--- src/rtl/sigmoid_pkg.sv ---
// Shared constants and helpers for the sigmoid activation engine.
// grid_addr must produce exactly the addresses present in the sigmoid ROM.
package sigmoid_pkg;

   localparam int         DATA_W   = 16;
   localparam int         IDX_MAX  = 60;
   localparam int         IDX_W    = 6;
   localparam logic [7:0] HALF_Q08 = 8'h80;

   typedef struct packed {
      logic             sat;
      logic [IDX_W-1:0] idx;
   } sig_idx_t;

   // Q8.8 address of grid point k*0.1, truncated the same way the ROM table was built.
   function automatic logic [DATA_W-1:0] grid_addr(input logic [IDX_W-1:0] k);
      logic [19:0] num;
      num = {6'd0, k, 8'd0} + 20'd5;
      return DATA_W'(num / 20'd10);
   endfunction

   // Round-to-nearest of |x|/0.1, clamped to the last grid index.
   function automatic sig_idx_t sig_index(input logic [DATA_W:0] mag);
      logic [20:0] t;
      logic [12:0] raw;
      sig_idx_t    r;
      t     = {4'd0, mag} * 21'd10 + 21'd128;
      raw   = t[20:8];
      r.sat = (raw > 13'(IDX_MAX));
      r.idx = r.sat ? IDX_W'(IDX_MAX) : raw[IDX_W-1:0];
      return r;
   endfunction

endpackage

--- src/rtl/sigmoid_quant.sv ---
// Combinational |x| / round / clamp / grid-address logic for one Q8.8 sample.
// No state; feeds the stage-A registers in the top.
module sigmoid_quant
   import sigmoid_pkg::*;
(
   input  logic [DATA_W-1:0] data_i,
   output logic              sign_o,
   output logic              sat_o,
   output logic [DATA_W-1:0] addr_o
);

   logic [DATA_W:0] mag;
   sig_idx_t        si;

   always_comb begin
      sign_o = data_i[DATA_W-1];
      // 17-bit magnitude so that -32768 maps to +32768.
      mag    = sign_o ? ({1'b0, ~data_i} + 17'd1) : {1'b0, data_i};
      si     = sig_index(mag);
      sat_o  = si.sat;
      addr_o = grid_addr(si.idx);
   end

endmodule

--- src/rtl/sigmoid_act.sv ---
// Streaming sigmoid: Q8.8 in, Q0.8 out, 2-cycle latency, 1 sample/cycle.
// Stage A drives the ROM address; in_ready drops only when both stages are full and out_ready is low.
module sigmoid_act
   import sigmoid_pkg::*;
(
   input  logic              clk,
   input  logic              rst_n,
   input  logic              in_valid,
   output logic              in_ready,
   input  logic [DATA_W-1:0] in_data,
   output logic [DATA_W-1:0] rom_addr,
   input  logic [DATA_W-1:0] rom_data,
   output logic              out_valid,
   input  logic              out_ready,
   output logic [DATA_W-1:0] out_data,
   output logic              out_sat
);

   localparam logic [8:0] ONE_Q08 = {HALF_Q08, 1'b0};

   logic              a_valid_q;
   logic [DATA_W-1:0] rom_addr_q;
   logic              sign_q;
   logic              sat_q;
   logic              out_valid_q;
   logic [DATA_W-1:0] out_data_q;
   logic              out_sat_q;

   logic              quant_sign;
   logic              quant_sat;
   logic [DATA_W-1:0] quant_addr;
   logic              b_adv;
   logic              a_adv;
   logic              in_xfer;
   logic [8:0]        res_d;
   logic              unused_rom_hi;

   sigmoid_quant u_quant (
      .data_i (in_data),
      .sign_o (quant_sign),
      .sat_o  (quant_sat),
      .addr_o (quant_addr)
   );

   always_comb begin
      b_adv    = !out_valid_q || out_ready;
      a_adv    = a_valid_q && b_adv;
      in_ready = !a_valid_q || b_adv;
      in_xfer  = in_valid && in_ready;
      // Negative inputs use sigmoid(-x) = 1 - sigmoid(x); ROM data is never below 0x80.
      res_d    = sign_q ? (ONE_Q08 - {1'b0, rom_data[7:0]}) : {1'b0, rom_data[7:0]};
   end

   assign unused_rom_hi = ^rom_data[DATA_W-1:8];

   always_ff @(posedge clk or negedge rst_n) begin
      if (!rst_n) begin
         a_valid_q  <= 1'b0;
         rom_addr_q <= '0;
         sign_q     <= 1'b0;
         sat_q      <= 1'b0;
      end else begin
         if (in_ready) a_valid_q <= in_valid;
         if (in_xfer) begin
            rom_addr_q <= quant_addr;
            sign_q     <= quant_sign;
            sat_q      <= quant_sat;
         end
      end
   end

   always_ff @(posedge clk or negedge rst_n) begin
      if (!rst_n) begin
         out_valid_q <= 1'b0;
         out_data_q  <= '0;
         out_sat_q   <= 1'b0;
      end else begin
         if (b_adv) out_valid_q <= a_valid_q;
         if (a_adv) begin
            out_data_q <= {7'd0, res_d};
            out_sat_q  <= sat_q;
         end
      end
   end

   assign rom_addr  = rom_addr_q;
   assign out_valid = out_valid_q;
   assign out_data  = out_data_q;
   assign out_sat   = out_sat_q;

endmodule

--- config.mk ---
export PLATFORM = ihp-sg13g2
export DESIGN_NAME = sigmoid_act
export DESIGN_NICKNAME = d
export VERILOG_FILES = /design/src/rtl/sigmoid_pkg.sv /design/src/rtl/sigmoid_quant.sv /design/src/rtl/sigmoid_act.sv
export SDC_FILE = /design/constraint.sdc
export NUM_CORES = 1
export LEC_CHECK = 0
export BUFFER_PORTS_ARGS = -buffer_cell sg13g2_buf_2
export CAP_MARGIN = 10
export CORE_ASPECT_RATIO = 0.6
export CORE_MARGIN = 35
export CORE_UTILIZATION = 54
export DETAILED_ROUTE_END_ITERATION = 10
export PLACE_DENSITY = 0.87
export SYNTH_ARGS = -nofsm -noshare
export SYNTH_HDL_FRONTEND = slang
export SYNTH_SLANG_ARGS = --single-unit
--- constraint.sdc ---
create_clock -name clk -period 2.8 [get_ports clk]
set_input_delay 0.28 -clock clk [delete_from_list [all_inputs] [get_ports clk]]
set_output_delay 0.28 -clock clk [all_outputs]
set_load 0.005 [all_outputs]
--- ihp-sg13g2_excerpts/config.mk ---
# Some lines of ihp-sg13g2/config.mk
# The design's config.mk overrides what is set with ?=.
export DONT_USE_CELLS += \
sg13g2_lgcp_1 \
sg13g2_sighold \
sg13g2_slgcp_1 \
sg13g2_dfrbp_2
export IO_PLACER_V ?= Metal2
export IO_PLACER_H ?= Metal3
export MIN_ROUTING_LAYER    ?= Metal2
export MAX_ROUTING_LAYER    ?= Metal5
--- ihp-sg13g2_excerpts/tech.lef ---
# Some lines of ihp-sg13g2/lef/sg13g2_tech.lef
LAYER Metal1
  TYPE ROUTING ;
  DIRECTION HORIZONTAL ;
  PITCH 0.42 ;
  WIDTH 0.16 ;
END Metal1
LAYER Metal2
  TYPE ROUTING ;
  DIRECTION VERTICAL ;
  PITCH 0.48 ;
  WIDTH 0.20 ;
END Metal2
LAYER Metal3
  TYPE ROUTING ;
  DIRECTION HORIZONTAL ;
  PITCH 0.42 ;
  WIDTH 0.20 ;
END Metal3
LAYER Metal4
  TYPE ROUTING ;
  DIRECTION VERTICAL ;
  PITCH 0.48 ;
  WIDTH 0.20 ;
END Metal4
LAYER Metal5
  TYPE ROUTING ;
  DIRECTION HORIZONTAL ;
  PITCH 0.42 ;
  WIDTH 0.20 ;
END Metal5
# Some lines of ihp-sg13g2/lef/sg13g2_stdcell.lef
SITE CoreSite
  CLASS CORE ;
  SIZE 0.48 BY 3.78 ;
END CoreSite
--- ihp-sg13g2_excerpts/setRC.tcl ---
# Some lines of ihp-sg13g2/setRC.tcl
# kohm/um and pF/um, for estimates until the routed wires are extracted.
set_layer_rc -layer Metal2 -resistance 2.53519E-03 -capacitance 1.69121E-04
set_layer_rc -layer Metal3 -resistance 1.54329E-03 -capacitance 1.82832E-04
set_layer_rc -layer Metal4 -resistance 6.31424E-04 -capacitance 1.66454E-04
set_layer_rc -layer Metal5 -resistance 6.84051E-04 -capacitance 8.57431E-05
set_wire_rc -signal -resistance 2.07259E-03 -capacitance 1.73072E-04
set_wire_rc -clock -resistance 2.48603E-03 -capacitance 1.44812E-04
--- ihp-sg13g2_excerpts/cells.lib ---
/* Excerpt of the cell library that the flow read, with its values unchanged. Cells: for some kinds
   of gate, the type with the most total area after synthesis of run 1. It also covers part of the
   worst setup path after layout of run 1. Some of that path's arcs have their delay table, in full.
   Other cells, attributes and tables are omitted. */
/* ihp-sg13g2/lib/sg13g2_stdcell_typ_1p20V_25C.lib */
library (sg13g2_stdcell_typ_1p20V_25C) {
  delay_model : table_lookup;
  capacitive_load_unit (1,pf);
  leakage_power_unit : "1pW";
  time_unit : "1ns";
  voltage_unit : "1V";
  nom_temperature : 25;
  nom_voltage : 1.2;
  operating_conditions (sg13g2_stdcell_typ_1p20V_25C) {
    process : 1;
    temperature : 25;
    voltage : 1.2;
  }
  lu_table_template (TIMING_DELAY_7x7ds1) {
    variable_1 : input_net_transition;
    variable_2 : total_output_net_capacitance;
  }
  cell (sg13g2_buf_2) {
    area : 9.072;
    pin (X) {
      direction : "output";
      function : "A";
      timing () {
        related_pin : "A";
        timing_sense : positive_unate;
        timing_type : combinational;
        cell_rise (TIMING_DELAY_7x7ds1) {
          index_1 ("0.0186, 0.0966, 0.174, 0.3294, 0.6408, 1.263, 2.5074");
          index_2 ("0.001, 0.0468, 0.078, 0.1296, 0.216, 0.36, 0.6");
          values ( \
            "0.0560683, 0.126202, 0.169967, 0.241918, 0.362315, 0.562233, 0.895548", \
            "0.0935084, 0.164723, 0.20844, 0.280341, 0.400506, 0.601202, 0.934418", \
            "0.117733, 0.190429, 0.234213, 0.306203, 0.42641, 0.626761, 0.960431", \
            "0.152792, 0.229717, 0.272788, 0.344359, 0.46425, 0.664215, 0.997503", \
            "0.200937, 0.287749, 0.330368, 0.401223, 0.520785, 0.719891, 1.05289", \
            "0.26609, 0.368462, 0.411913, 0.48229, 0.601108, 0.800279, 1.13212", \
            "0.354724, 0.48041, 0.528316, 0.600564, 0.719995, 0.917843, 1.24889" \
          );
        }
      }
    }
    pin (A) {
      direction : "input";
      capacitance : 0.00261926;
    }
  }
  cell (sg13g2_dfrbpq_1) {
    area : 48.9888;
    cell_leakage_power : 510.516;
    pin (Q) {
      direction : "output";
      function : "IQ";
    }
    pin (CLK) {
      direction : "input";
      capacitance : 0.00276968;
    }
    pin (D) {
      direction : "input";
      capacitance : 0.00141962;
    }
    pin (RESET_B) {
      direction : "input";
      capacitance : 0.00508666;
    }
    ff (IQ,IQN) {
      clear : "RESET_B'";
      clocked_on : "CLK";
      next_state : "D";
    }
  }
  cell (sg13g2_nand2_1) {
    area : 7.2576;
    cell_leakage_power : 81.2456;
    pin (Y) {
      direction : "output";
      function : "!(A*B)";
    }
    pin (A) {
      direction : "input";
      capacitance : 0.00288593;
    }
    pin (B) {
      direction : "input";
      capacitance : 0.00297812;
    }
  }
  cell (sg13g2_nand3_1) {
    area : 9.072;
    pin (Y) {
      direction : "output";
      function : "!(A*B*C)";
      timing () {
        related_pin : "B";
        timing_sense : negative_unate;
        timing_type : combinational;
        cell_fall (TIMING_DELAY_7x7ds1) {
          index_1 ("0.0186, 0.0966, 0.174, 0.3294, 0.6408, 1.263, 2.5074");
          index_2 ("0.001, 0.0234, 0.039, 0.0648, 0.108, 0.18, 0.3");
          values ( \
            "0.0533148, 0.188643, 0.281644, 0.435409, 0.692412, 1.12095, 1.83511", \
            "0.0793009, 0.223065, 0.316535, 0.470481, 0.727995, 1.15692, 1.87092", \
            "0.0964369, 0.254611, 0.349713, 0.504202, 0.761771, 1.19054, 1.9057", \
            "0.119542, 0.308527, 0.411013, 0.569884, 0.82877, 1.25777, 1.97299", \
            "0.151558, 0.395689, 0.514605, 0.689952, 0.960926, 1.39386, 2.10871", \
            "0.19783, 0.52577, 0.675432, 0.886294, 1.19177, 1.65365, 2.38264", \
            "0.268195, 0.709684, 0.911292, 1.18024, 1.55747, 2.09096, 2.88425" \
          );
        }
      }
    }
    pin (A) {
      direction : "input";
      capacitance : 0.00287977;
    }
    pin (B) {
      direction : "input";
      capacitance : 0.00300949;
    }
    pin (C) {
      direction : "input";
      capacitance : 0.00297917;
    }
  }
  cell (sg13g2_nor2_1) {
    area : 7.2576;
    cell_leakage_power : 82.9235;
    pin (Y) {
      direction : "output";
      function : "!(A+B)";
    }
    pin (A) {
      direction : "input";
      capacitance : 0.00304068;
    }
    pin (B) {
      direction : "input";
      capacitance : 0.00291906;
    }
  }
  cell (sg13g2_o21ai_1) {
    area : 9.072;
    cell_leakage_power : 126.64;
    pin (Y) {
      direction : "output";
      function : "!((A1+A2)*B1)";
    }
    pin (A1) {
      direction : "input";
      capacitance : 0.00337155;
    }
    pin (A2) {
      direction : "input";
      capacitance : 0.0033406;
    }
    pin (B1) {
      direction : "input";
      capacitance : 0.00320963;
    }
  }
  cell (sg13g2_xnor2_1) {
    area : 14.5152;
    cell_leakage_power : 194.767;
    pin (Y) {
      direction : "output";
      function : "!(A^B)";
      timing () {
        related_pin : "B";
        timing_sense : non_unate;
        timing_type : combinational;
        cell_fall (TIMING_DELAY_7x7ds1) {
          index_1 ("0.0186, 0.0966, 0.174, 0.3294, 0.6408, 1.263, 2.5074");
          index_2 ("0.001, 0.0234, 0.039, 0.0648, 0.108, 0.18, 0.3");
          values ( \
            "0.0417193, 0.137047, 0.201079, 0.306714, 0.483506, 0.778165, 1.26886", \
            "0.0675306, 0.173567, 0.238452, 0.344595, 0.521668, 0.816716, 1.30723", \
            "0.0833229, 0.204682, 0.272579, 0.380088, 0.557519, 0.852631, 1.3439", \
            "0.103702, 0.256029, 0.332223, 0.44697, 0.62826, 0.924057, 1.41522", \
            "0.127592, 0.335639, 0.429565, 0.561897, 0.759877, 1.06631, 1.56026", \
            "0.154377, 0.452272, 0.576103, 0.743953, 0.978479, 1.3217, 1.84264", \
            "0.190643, 0.607598, 0.784516, 1.01205, 1.31491, 1.73413, 2.3301" \
          );
        }
      }
    }
    pin (A) {
      direction : "input";
      capacitance : 0.00562179;
    }
    pin (B) {
      direction : "input";
      capacitance : 0.00508831;
    }
  }
}
# ---- The excerpt's cells in the synthesized netlist of run 1
# lib_cell count area_um2
set synth_cells_by_type {}
lappend synth_cells_by_type {dfrbpq_1 24 1175.7}
lappend synth_cells_by_type {o21ai_1 57 517.1}
lappend synth_cells_by_type {xnor2_1 28 406.4}
lappend synth_cells_by_type {nor2_1 47 341.1}
lappend synth_cells_by_type {nand2_1 42 304.8}
lappend synth_cells_by_type {nand3_1 27 244.9}
lappend synth_cells_by_type {buf_2 15 136.1}
lappend synth_cells_by_type {{types not in the excerpt (31)} 303 3299.7}
lappend synth_cells_by_type {total 543 6425.9}

# ---- Slew, load and delay along the final worst setup path of run 1
# With extracted wires. A load is pins plus wire; the timer also models wire resistance, so a delay can differ from the table's value at that load.
dict set report layout_path_start {
  path_kind {in2reg}
  port_arrival_ns 0.2800
}
# lib_cell arc edge_in_out input_wire_delay_ns input_transition_ns fanout load_cap_pF cell_delay_ns out_arrival_ns
set layout_path_arcs {}
lappend layout_path_arcs {buf_2 A->X fall->fall 0.0002 0.0004 2 0.0130 0.0685 0.3487}
lappend layout_path_arcs {or4_1 A->X fall->fall 0.0002 0.0314 3 0.0140 0.2411 0.5900}
lappend layout_path_arcs {buf_1 A->X fall->fall 0.0001 0.0772 1 0.0064 0.0909 0.6811}
lappend layout_path_arcs {o21ai_1 A2->Y fall->rise 0.0001 0.0307 2 0.0140 0.1550 0.8361}
lappend layout_path_arcs {xnor2_1 B->Y rise->fall 0.0002 0.1690 3 0.0138 0.1512 0.9875}
lappend layout_path_arcs {nand2b_1 B->Y fall->rise 0.0002 0.1072 1 0.0106 0.0905 1.0782}
lappend layout_path_arcs {nand3_1 B->Y rise->fall 0.0002 0.0700 2 0.0161 0.1650 1.2433}
lappend layout_path_arcs {buf_1 A->X fall->fall 0.0004 0.1531 1 0.0088 0.1202 1.3639}
lappend layout_path_arcs {a221oi_1 B2->Y fall->rise 0.0002 0.0399 1 0.0069 0.1680 1.5320}
lappend layout_path_arcs {buf_2 A->X rise->rise 0.0001 0.1515 2 0.0176 0.1367 1.6688}
lappend layout_path_arcs {o21ai_1 A2->Y rise->fall 0.0003 0.0500 2 0.0099 0.0880 1.7572}
lappend layout_path_arcs {xnor2_1 A->Y fall->fall 0.0001 0.0792 1 0.0110 0.1418 1.8991}
lappend layout_path_arcs {buf_8 A->X fall->fall 0.0001 0.0890 5 0.0396 0.1101 2.0093}
lappend layout_path_arcs {buf_8 A->X fall->fall 0.0009 0.0314 2 0.0110 0.0727 2.0829}
lappend layout_path_arcs {or4_1 C->X fall->fall 0.0002 0.0202 1 0.0121 0.2096 2.2926}
lappend layout_path_arcs {a21oi_2 A2->Y fall->rise 0.0002 0.0702 2 0.0270 0.1476 2.4405}
lappend layout_path_arcs {buf_8 A->X rise->rise 0.0006 0.1370 4 0.0367 0.1207 2.5618}
lappend layout_path_arcs {and2_2 A->X rise->rise 0.0008 0.0358 2 0.0111 0.1073 2.6699}
lappend layout_path_arcs {a22oi_1 B1->Y rise->fall 0.0002 0.0414 1 0.0087 0.0799 2.7500}
lappend layout_path_arcs {o21ai_1 A2->Y fall->rise 0.0002 0.0902 2 0.0145 0.1840 2.9341}
lappend layout_path_arcs {o21ai_1 A1->Y rise->fall 0.0002 0.1761 2 0.0125 0.1498 3.0842}
lappend layout_path_arcs {a22oi_1 B1->Y fall->rise 0.0002 0.1038 1 0.0068 0.1256 3.2099}
dict set report layout_capture {
  arrival_time_ns 3.2100
  required_time_ns 2.8038
  setup_slack_ns -0.4062
}

==> flow_metrics.py, run 1 <==
metrics = {
    "global_routing": {
        "grt_pass1_wl_um": 31600,
        "metal4_usage": 0.005951,
        "grt_max_degree": 9,
        "overflow": 0,
        "antenna_found_initial": 0,
        "use_metal2": 0.1997,
        "grt_pass1_vias": 4852,
        "track_usage": 0.07938,
        "busiest_layer": "Metal2",
        "use_metal3": 0.1210,
    },
    "clock_tree": {
        "clkTransAtPathRegs_ns": 0.03,
        "ctsHtreeMaxLevel": 2,
        "numCtsBuffers": 5,
        "cts_sinks": 24,
        "worstSkewPairLatency_ns": 0.14,
        "clockRootBuffer": "buf_8",
        "tritoncts": "done",
        "cts_hold_buffers": 0,
        "cts_buffer_depth": 2,
    },
    "setup_path": {
        "cp_top_family": "compound AO/OA/AOI/OAI gates",
        "crit_slowest_cell": "or4_1",
        "worst_setup_path_end_kind": "flip-flop",
        "worst_setup_path_start_kind": "primary input",
        "cp_common_cell": "o21ai_1",
        "worstPathArrival_ns": 3.21,
        "crit_type": "in -> reg",
        "cp.buffers_inverters": 7,
        "r2r-end": "sat_q$_DFFE_PN0P_",
        "crit_required_ns": 2.80,
        "r2r-start": "a_valid_q$_DFFE_PN0P_",
        "path_cells": "buf_2 -> or4_1 -> buf_1 -> o21ai_1 -> xnor2_1 -> nand2b_1 -> nand3_1 -> buf_1 -> a221oi_1 -> buf_2 -> o21ai_1 -> xnor2_1 -> buf_8 -> buf_8 -> or4_1 -> a21oi_2 -> buf_8 -> and2_2 -> a22oi_1 -> o21ai_1 -> o21ai_1 -> a22oi_1",
        "crit_fanout": 5,
        "reg2reg_depth": 5,
        "rrSetupSlack_ns": 1.60,
        "slowest_delay_ns": 0.24,
    },
    "pwr": {
        "power.leakage_nw": 220.0,
        "p_per_area_nw_per_um2": 155.2,
        "ir_worst_vdd_uv": 4812,
    },
    "min_path": {
        "hold_path.startpoint": "out_data[5]$_DFFE_PN0P_",
        "min_to": "out_data[5]$_DFFE_PN0P_",
        "holdPathStages": 2,
        "min_path_type": "reg -> reg",
    },
    "outcome": {
        "violations": "negative setup slack",
        "status": "complete, but fails checks",
    },
    "floorplanning": {
        "rows": 21,
        "die_area_um2": 32570,
        "initial_core_util": 0.5757,
        "nWellTaps": 0,
        "ios": 71,
        "core_um2": 11160,
        "die_y_um": 154.5,
        "die_w_um": 210.8,
    },
    "run": {
        "cap_violations": 0,
    },
    "synthesis": {
        "avgSynthCellArea_um2": 11.84,
        "syn_inst": 543,
        "synth_cell_type_count": 38,
        "synth_seq_cells": 24,
        "yosysSeqAreaShare": 0.1830,
        "ys_warn_count": 1,
        "synth_area_um2": 6427,
    },
    "timing": {
        "report.final.slew_viol_count": 0,
        "slew_headroom": 0.9005,
        "layout_setup_ws_ns": -0.4062,
        "fin_crit_sh": 1.145,
        "post-route-min-period_ns": 3.206,
        "fin_worst_skew_ns": 0.001972,
        "drv_fanout": 0,
        "max_freq_mhz": 311.9,
        "tightest_slew_ns": 0.2494,
        "hold_viol_final": 0,
        "final-setup-viol-count": 9,
        "rsz0062_at_grt": "true",
    },
    "finish": {
        "fin_util": 0.8100,
        "antennaDiodeCount": 0,
        "fillers": 409,
        "area.growth.synth_to_final_pct": 40.71,
        "final_nets": 838,
        "drive_gt1_frac": 0.2013,
        "instances_no_fill": 800,
    },
    "route": {
        "drt_drc_violations_left": 0,
        "ant_nets": 0,
        "dr.pass1.iters": 5,
        "vias_per_cell": 7.038,
        "finalWirelength_um": 24140,
        "drt_first_iter_violations": 901,
        "routedWlPerCell_um": 30.17,
        "vias": 5630,
    },
    "placed_design": {
        "dp_cells": 743,
        "place_congestion": 0.5236,
        "dp_hpwl_um": 14760,
        "port_buffers": 50,
    },
}
## cell usage after synthesis, drive strengths merged
cell type,number,area share
buf,62,0.092
nand2,44,0.051
or2,9,0.013
nand4,10,0.017
a21o,19,0.038
a21oi,37,0.056
nor3,27,0.040
dfrbpq,24,0.18
and2,12,0.017
and3,5,0.0099
nor4,11,0.025
xor2,9,0.020
inv,22,0.019
a221oi,12,0.027
xnor2,28,0.063
nand3b,7,0.014
or3,5,0.0099
nand3,27,0.038
nand2b,14,0.021
and4,2,0.0045
o21ai,57,0.080
a22oi,19,0.032
nor2,50,0.058
nor2b,10,0.014
or4,4,0.0090
tielo,1,0.0011
mux2,16,0.045
## worst min-delay path: stages (launching register included)
cell and delay, ns:
dfrbpq_1 0.17, nand2_1 0.04, o21ai_1 0.04
## cell usage in the layout, fill, tap and decap left out, types with 14 or more instances in the layout
master,count
a21o_1,17
a21oi_1,30
a22oi_1,19
buf_1,185
buf_2,81
buf_4,14
buf_8,24
dfrbpq_1,24
inv_1,19
mux2_1,16
nand2_1,39
nand3_1,27
nor2_1,46
nor3_1,20
o21ai_1,57
xnor2_1,28
## how the worst max path moves through the flow
stage | slack (ns) | to | depth (start not counted) | startpoint
floorplan | -0.02 | rom_addr[7]$_DFFE_PN0P_ | 18 | in_data[3]
CTS | -0.002 | rom_addr[7]$_DFFE_PN0P_ | 21 | in_data[3]
detailed placement | -0.27 | rom_addr[0]$_DFFE_PN0P_ | 21 | in_data[4]
finish | -0.41 | rom_addr[1]$_DFFE_PN0P_ | 22 | in_data[2]
global placement | -0.12 | rom_addr[0]$_DFFE_PN0P_ | 21 | in_data[1]
global route | -0.54 | rom_addr[1]$_DFFE_PN0P_ | 22 | in_data[4]
## where the power goes
part / internal [W] / switching, W / total, W
combinational: 0.000291 / 0.000361 / 0.000653
sequential: 0.000517 / 0.0000197 / 0.000537
clock: 0.000132 / 0.0000823 / 0.000214
total: 0.000940 / 0.000463 / 0.00140
## cell type report
class | instances | area [µm²] | share of cell area
clock buffer | 5 | 117.9 | 0.01304
multi-input combinational | 434 | 4619 | 0.5108
inverter | 22 | 132.5 | 0.01465
sequential | 24 | 1176 | 0.1300
timing repair buffer | 303 | 2910 | 0.3218
tie | 12 | 87.09 | 0.009631
## routing by layer
metal	vias up	wire length (µm)
Metal1	2418	-
Metal2	2528	10150
Metal5	-	162
Metal3	649	9377
Metal4	35	4444
## kinds of logic (layout without fill, tap and decap cells)
group,after synthesis,in the layout,synth area share
simple gates,237,237,0.3425
compound gates,144,144,0.2328
buf+inv,84,330,0.1118
xor+xnor,37,37,0.08358
flops,24,24,0.1830
mux,16,16,0.04518
other cells,1,12,0.001129
## registers in the layout, indices dropped and copies added (netlist names)
signal     cells
a_valid_q      1
out_data       9
out_sat        1
out_valid      1
rom_addr      10
sat_q          1
sign_q         1
## metrics by stage
| stage | setup TNS (ns) | cell area [µm²] | setup WS (ns) | power, W | hold WS (ns) |
|---|---|---|---|---|---|
| after floorplan | -0.01504 | 6555 | -0.01504 | 0.0008469 | 0.2697 |
| after global placement | -0.8892 | 8007 | -0.1243 | 0.001031 | 0.2711 |
| after detailed placement | -1.980 | 8014 | -0.2699 | 0.001061 | 0.2771 |
| after CTS | -0.003939 | 8568 | -0.002123 | 0.001299 | 0.2855 |
| after global routing | -4.193 | 9043 | -0.5422 | 0.001456 | 0.2946 |
| final | -2.887 | 9043 | -0.4062 | 0.001404 | 0.2818 |
## timing repair
action                     4_1_cts  5_1_grt
pin swaps                       41       48
setup buffers                   33       30
setup endpoints to repair        9       11
resized for setup               31       38
No activity file was read; power rests on OpenSTA's default activity.
==> inputs of run 2 (changes only) <==
--- a/config.mk
+++ b/config.mk
@@ -9,9 +9,9 @@
 export CAP_MARGIN = 10
 export CORE_ASPECT_RATIO = 0.6
 export CORE_MARGIN = 35
-export CORE_UTILIZATION = 54
+export CORE_UTILIZATION = 35
 export DETAILED_ROUTE_END_ITERATION = 10
-export PLACE_DENSITY = 0.87
+export PLACE_DENSITY = 0.62
 export SYNTH_ARGS = -nofsm -noshare
 export SYNTH_HDL_FRONTEND = slang
 export SYNTH_SLANG_ARGS = --single-unit
==> run 2 against run 1 <==
The flow still finishes with violations (negative setup slack). Fmax up 11%. Utilization decreased by 32 points. Register-to-register slack better by 0.13 ns. Global-route usage shrank 2.6 points. Non-clock buffer count down 13. Largest cell class unchanged.
==> flow_metrics.py, run 2 (same netlist as run 1, synthesis figures left out) <==
metrics = {
    "outcome": {
        "status": "complete, but fails checks",
        "violations": "negative setup slack",
    },
    "timing": {
        "post-route-min-period_ns": 2.880,
        "drv_fanout": 0,
        "fin_worst_skew_ns": 0.002208,
        "report.final.slew_viol_count": 0,
        "layout_setup_ws_ns": -0.07956,
        "tightest_slew_ns": 0.2234,
        "fin_crit_sh": 1.028,
        "slew_headroom": 0.9109,
        "rsz0062_at_grt": "true",
        "final-setup-viol-count": 7,
        "hold_viol_final": 0,
        "max_freq_mhz": 347.3,
    },
    "clock_tree": {
        "clkTransAtPathRegs_ns": 0.03,
        "tritoncts": "done",
        "cts_buffer_depth": 2,
        "worstSkewPairLatency_ns": 0.14,
        "cts_sinks": 24,
        "clockRootBuffer": "buf_8",
        "numCtsBuffers": 5,
        "ctsHtreeMaxLevel": 2,
    },
    "finish": {
        "fillers": 1112,
        "final_cell_mix": "buf_1, buf_2, o21ai_1",
        "antennaDiodeCount": 0,
        "area.growth.synth_to_final_pct": 35.97,
        "drive_gt1_frac": 0.2020,
        "final_nets": 825,
        "fin_area_um2": 8738,
        "multi_input_comb_area_um2": 4607,
        "largest_register_ffs": 10,
        "ff_latch_area_um2": 1176,
        "fin_util": 0.4900,
        "final_common_cell": "buf_1",
    },
    "global_routing": {
        "track_usage": 0.05329,
        "overflow": 0,
        "antenna_found_initial": 0,
        "grt_pass1_wl_um": 28220,
        "grt_pass1_vias": 4614,
        "grt_max_degree": 9,
    },
    "route": {
        "drt_drc_violations_left": 0,
        "vias": 4572,
        "finalWirelength_um": 18100,
        "wl_metal3_um": 8175,
        "wl_metal2_um": 9313,
        "vias_per_cell": 5.809,
        "drt_first_iter_violations": 280,
        "dr.pass1.iters": 5,
        "wl_metal4_um": 612,
        "routedWlPerCell_um": 23.00,
        "highest_layer": "Metal4",
        "ant_nets": 0,
    },
    "pwr": {
        "sequentialPowerShare": 0.406,
        "p_per_area_nw_per_um2": 150.3,
        "p_comb_frac": 0.434,
        "p_switching_w": 0.0003953,
        "power.leakage_nw": 612.9,
        "ir_worst_vdd_uv": 3248,
        "pwr-share-clk": 0.160,
        "intPower_w": 0.0009173,
        "sw_frac_of_total": 0.3010,
    },
    "setup_path": {
        "crit_type": "in -> reg",
        "worst_setup_path_end_kind": "flip-flop",
        "cp_top_family": "buffers and inverters",
        "worst_setup_path_start_kind": "primary input",
        "path_cells": "buf_16 -> buf_16 -> nor4_2 -> buf_8 -> a21oi_2 -> xnor2_1 -> buf_2 -> or4_1 -> nand3_1 -> buf_2 -> a221oi_1 -> buf_2 -> nor4_1 -> buf_2 -> buf_2 -> or4_1 -> a21oi_2 -> buf_2 -> buf_8 -> and2_2 -> a22oi_1 -> and3_1 -> a21o_1 -> o21ai_1",
        "slowest_delay_ns": 0.21,
        "cp.buffers_inverters": 10,
        "worstPathArrival_ns": 2.89,
        "crit_fanout": 8,
        "crit_required_ns": 2.81,
        "cp_common_cell": "buf_2",
        "crit_slowest_cell": "a221oi_1",
    },
    "floorplanning": {
        "die_y_um": 175.0,
        "core_um2": 17830,
        "ios": 71,
        "die_area_um2": 42850,
        "die_w_um": 244.9,
        "rows": 27,
        "initial_core_util": 0.3604,
        "nWellTaps": 0,
    },
    "placed_design": {
        "dp_hpwl_um": 15020,
        "port_buffers": 50,
        "dp_slack_ns": -0.3693,
        "place_congestion": 0.5024,
        "postPlaceCellArea_um2": 8109,
    },
    "min_path": {
        "min_path_type": "reg -> reg",
    },
    "run": {
        "cap_violations": 0,
    },
}
run 2: timing repair:
action	4_1_cts	5_1_grt
gates resized for setup	20	28
hold buffers	0	0
endpoints found under the hold margin	0	0
setup buffers	21	15
endpoints found under the setup margin	8	9
pin swaps	23	46
run 2: metal layers:
layer   vias to the layer above  track usage
Metal1                     2390            -
Metal2                     2044       0.1291
Metal3                      138      0.08797
Metal4                        0    0.0003979
Metal5                        -            0
run 2: worst paths after layout:
check	startpoint	end	slack, ns	depth (start not counted)
setup / recovery	in_data[2]	rom_addr[3]$_DFFE_PN0P_	-0.08	24
hold / removal	out_data[1]$_DFFE_PN0P_	out_data[1]$_DFFE_PN0P_	0.28	2
setup reg to reg	out_valid$_DFFE_PN0P_	sat_q$_DFFE_PN0P_	1.73	5
hold reg to reg	out_data[1]$_DFFE_PN0P_	out_data[1]$_DFFE_PN0P_	0.28	2
max in group asynchronous	rst_n	rom_addr[10]$_DFFE_PN0P_	1.71	4
min in group asynchronous	rst_n	out_data[5]$_DFFE_PN0P_	0.38	1
run 2: final cells by class:
cell class	count	area share
multi-input combinational	434	0.5272
timing repair buffer	290	0.2996
clock buffer	5	0.01350
inverter	22	0.01516
sequential	24	0.1346
tie	12	0.009967
run 2: power by group through the flow:
stage	combinational, W	sequential [W]	clock, W
after floorplan	0.000311	0.000536	0
after global placement	0.000513	0.000536	0
after detailed placement	0.000531	0.000538	0
after CTS	0.000547	0.000534	0.000214
after global routing	0.000623	0.000537	0.000229
final	0.000570	0.000534	0.000210
run 2: worst register-to-register path: stages, from the launching register on:
cell and delay, ns:
dfrbpq_1 0.19, nand3b_1 0.15, nand2_1 0.11, buf_1 0.15, buf_1 0.16, mux2_1 0.18
run 2: per-stage QoR:
stage | setup TNS (ns) | power (W) | std cells | hold slack [ns]
2_1_floorplan | -0.01504 | 0.0008469 | 554 | 0.2697
3_5_place_dp | -2.688 | 0.001069 | 748 | 0.2774
3_3_place_gp | -1.710 | 0.001049 | 747 | 0.2703
5_1_grt | -1.478 | 0.001390 | 787 | 0.3017
4_1_cts | -0.02077 | 0.001296 | 774 | 0.2853
6_report | -0.3037 | 0.001313 | 787 | 0.2823
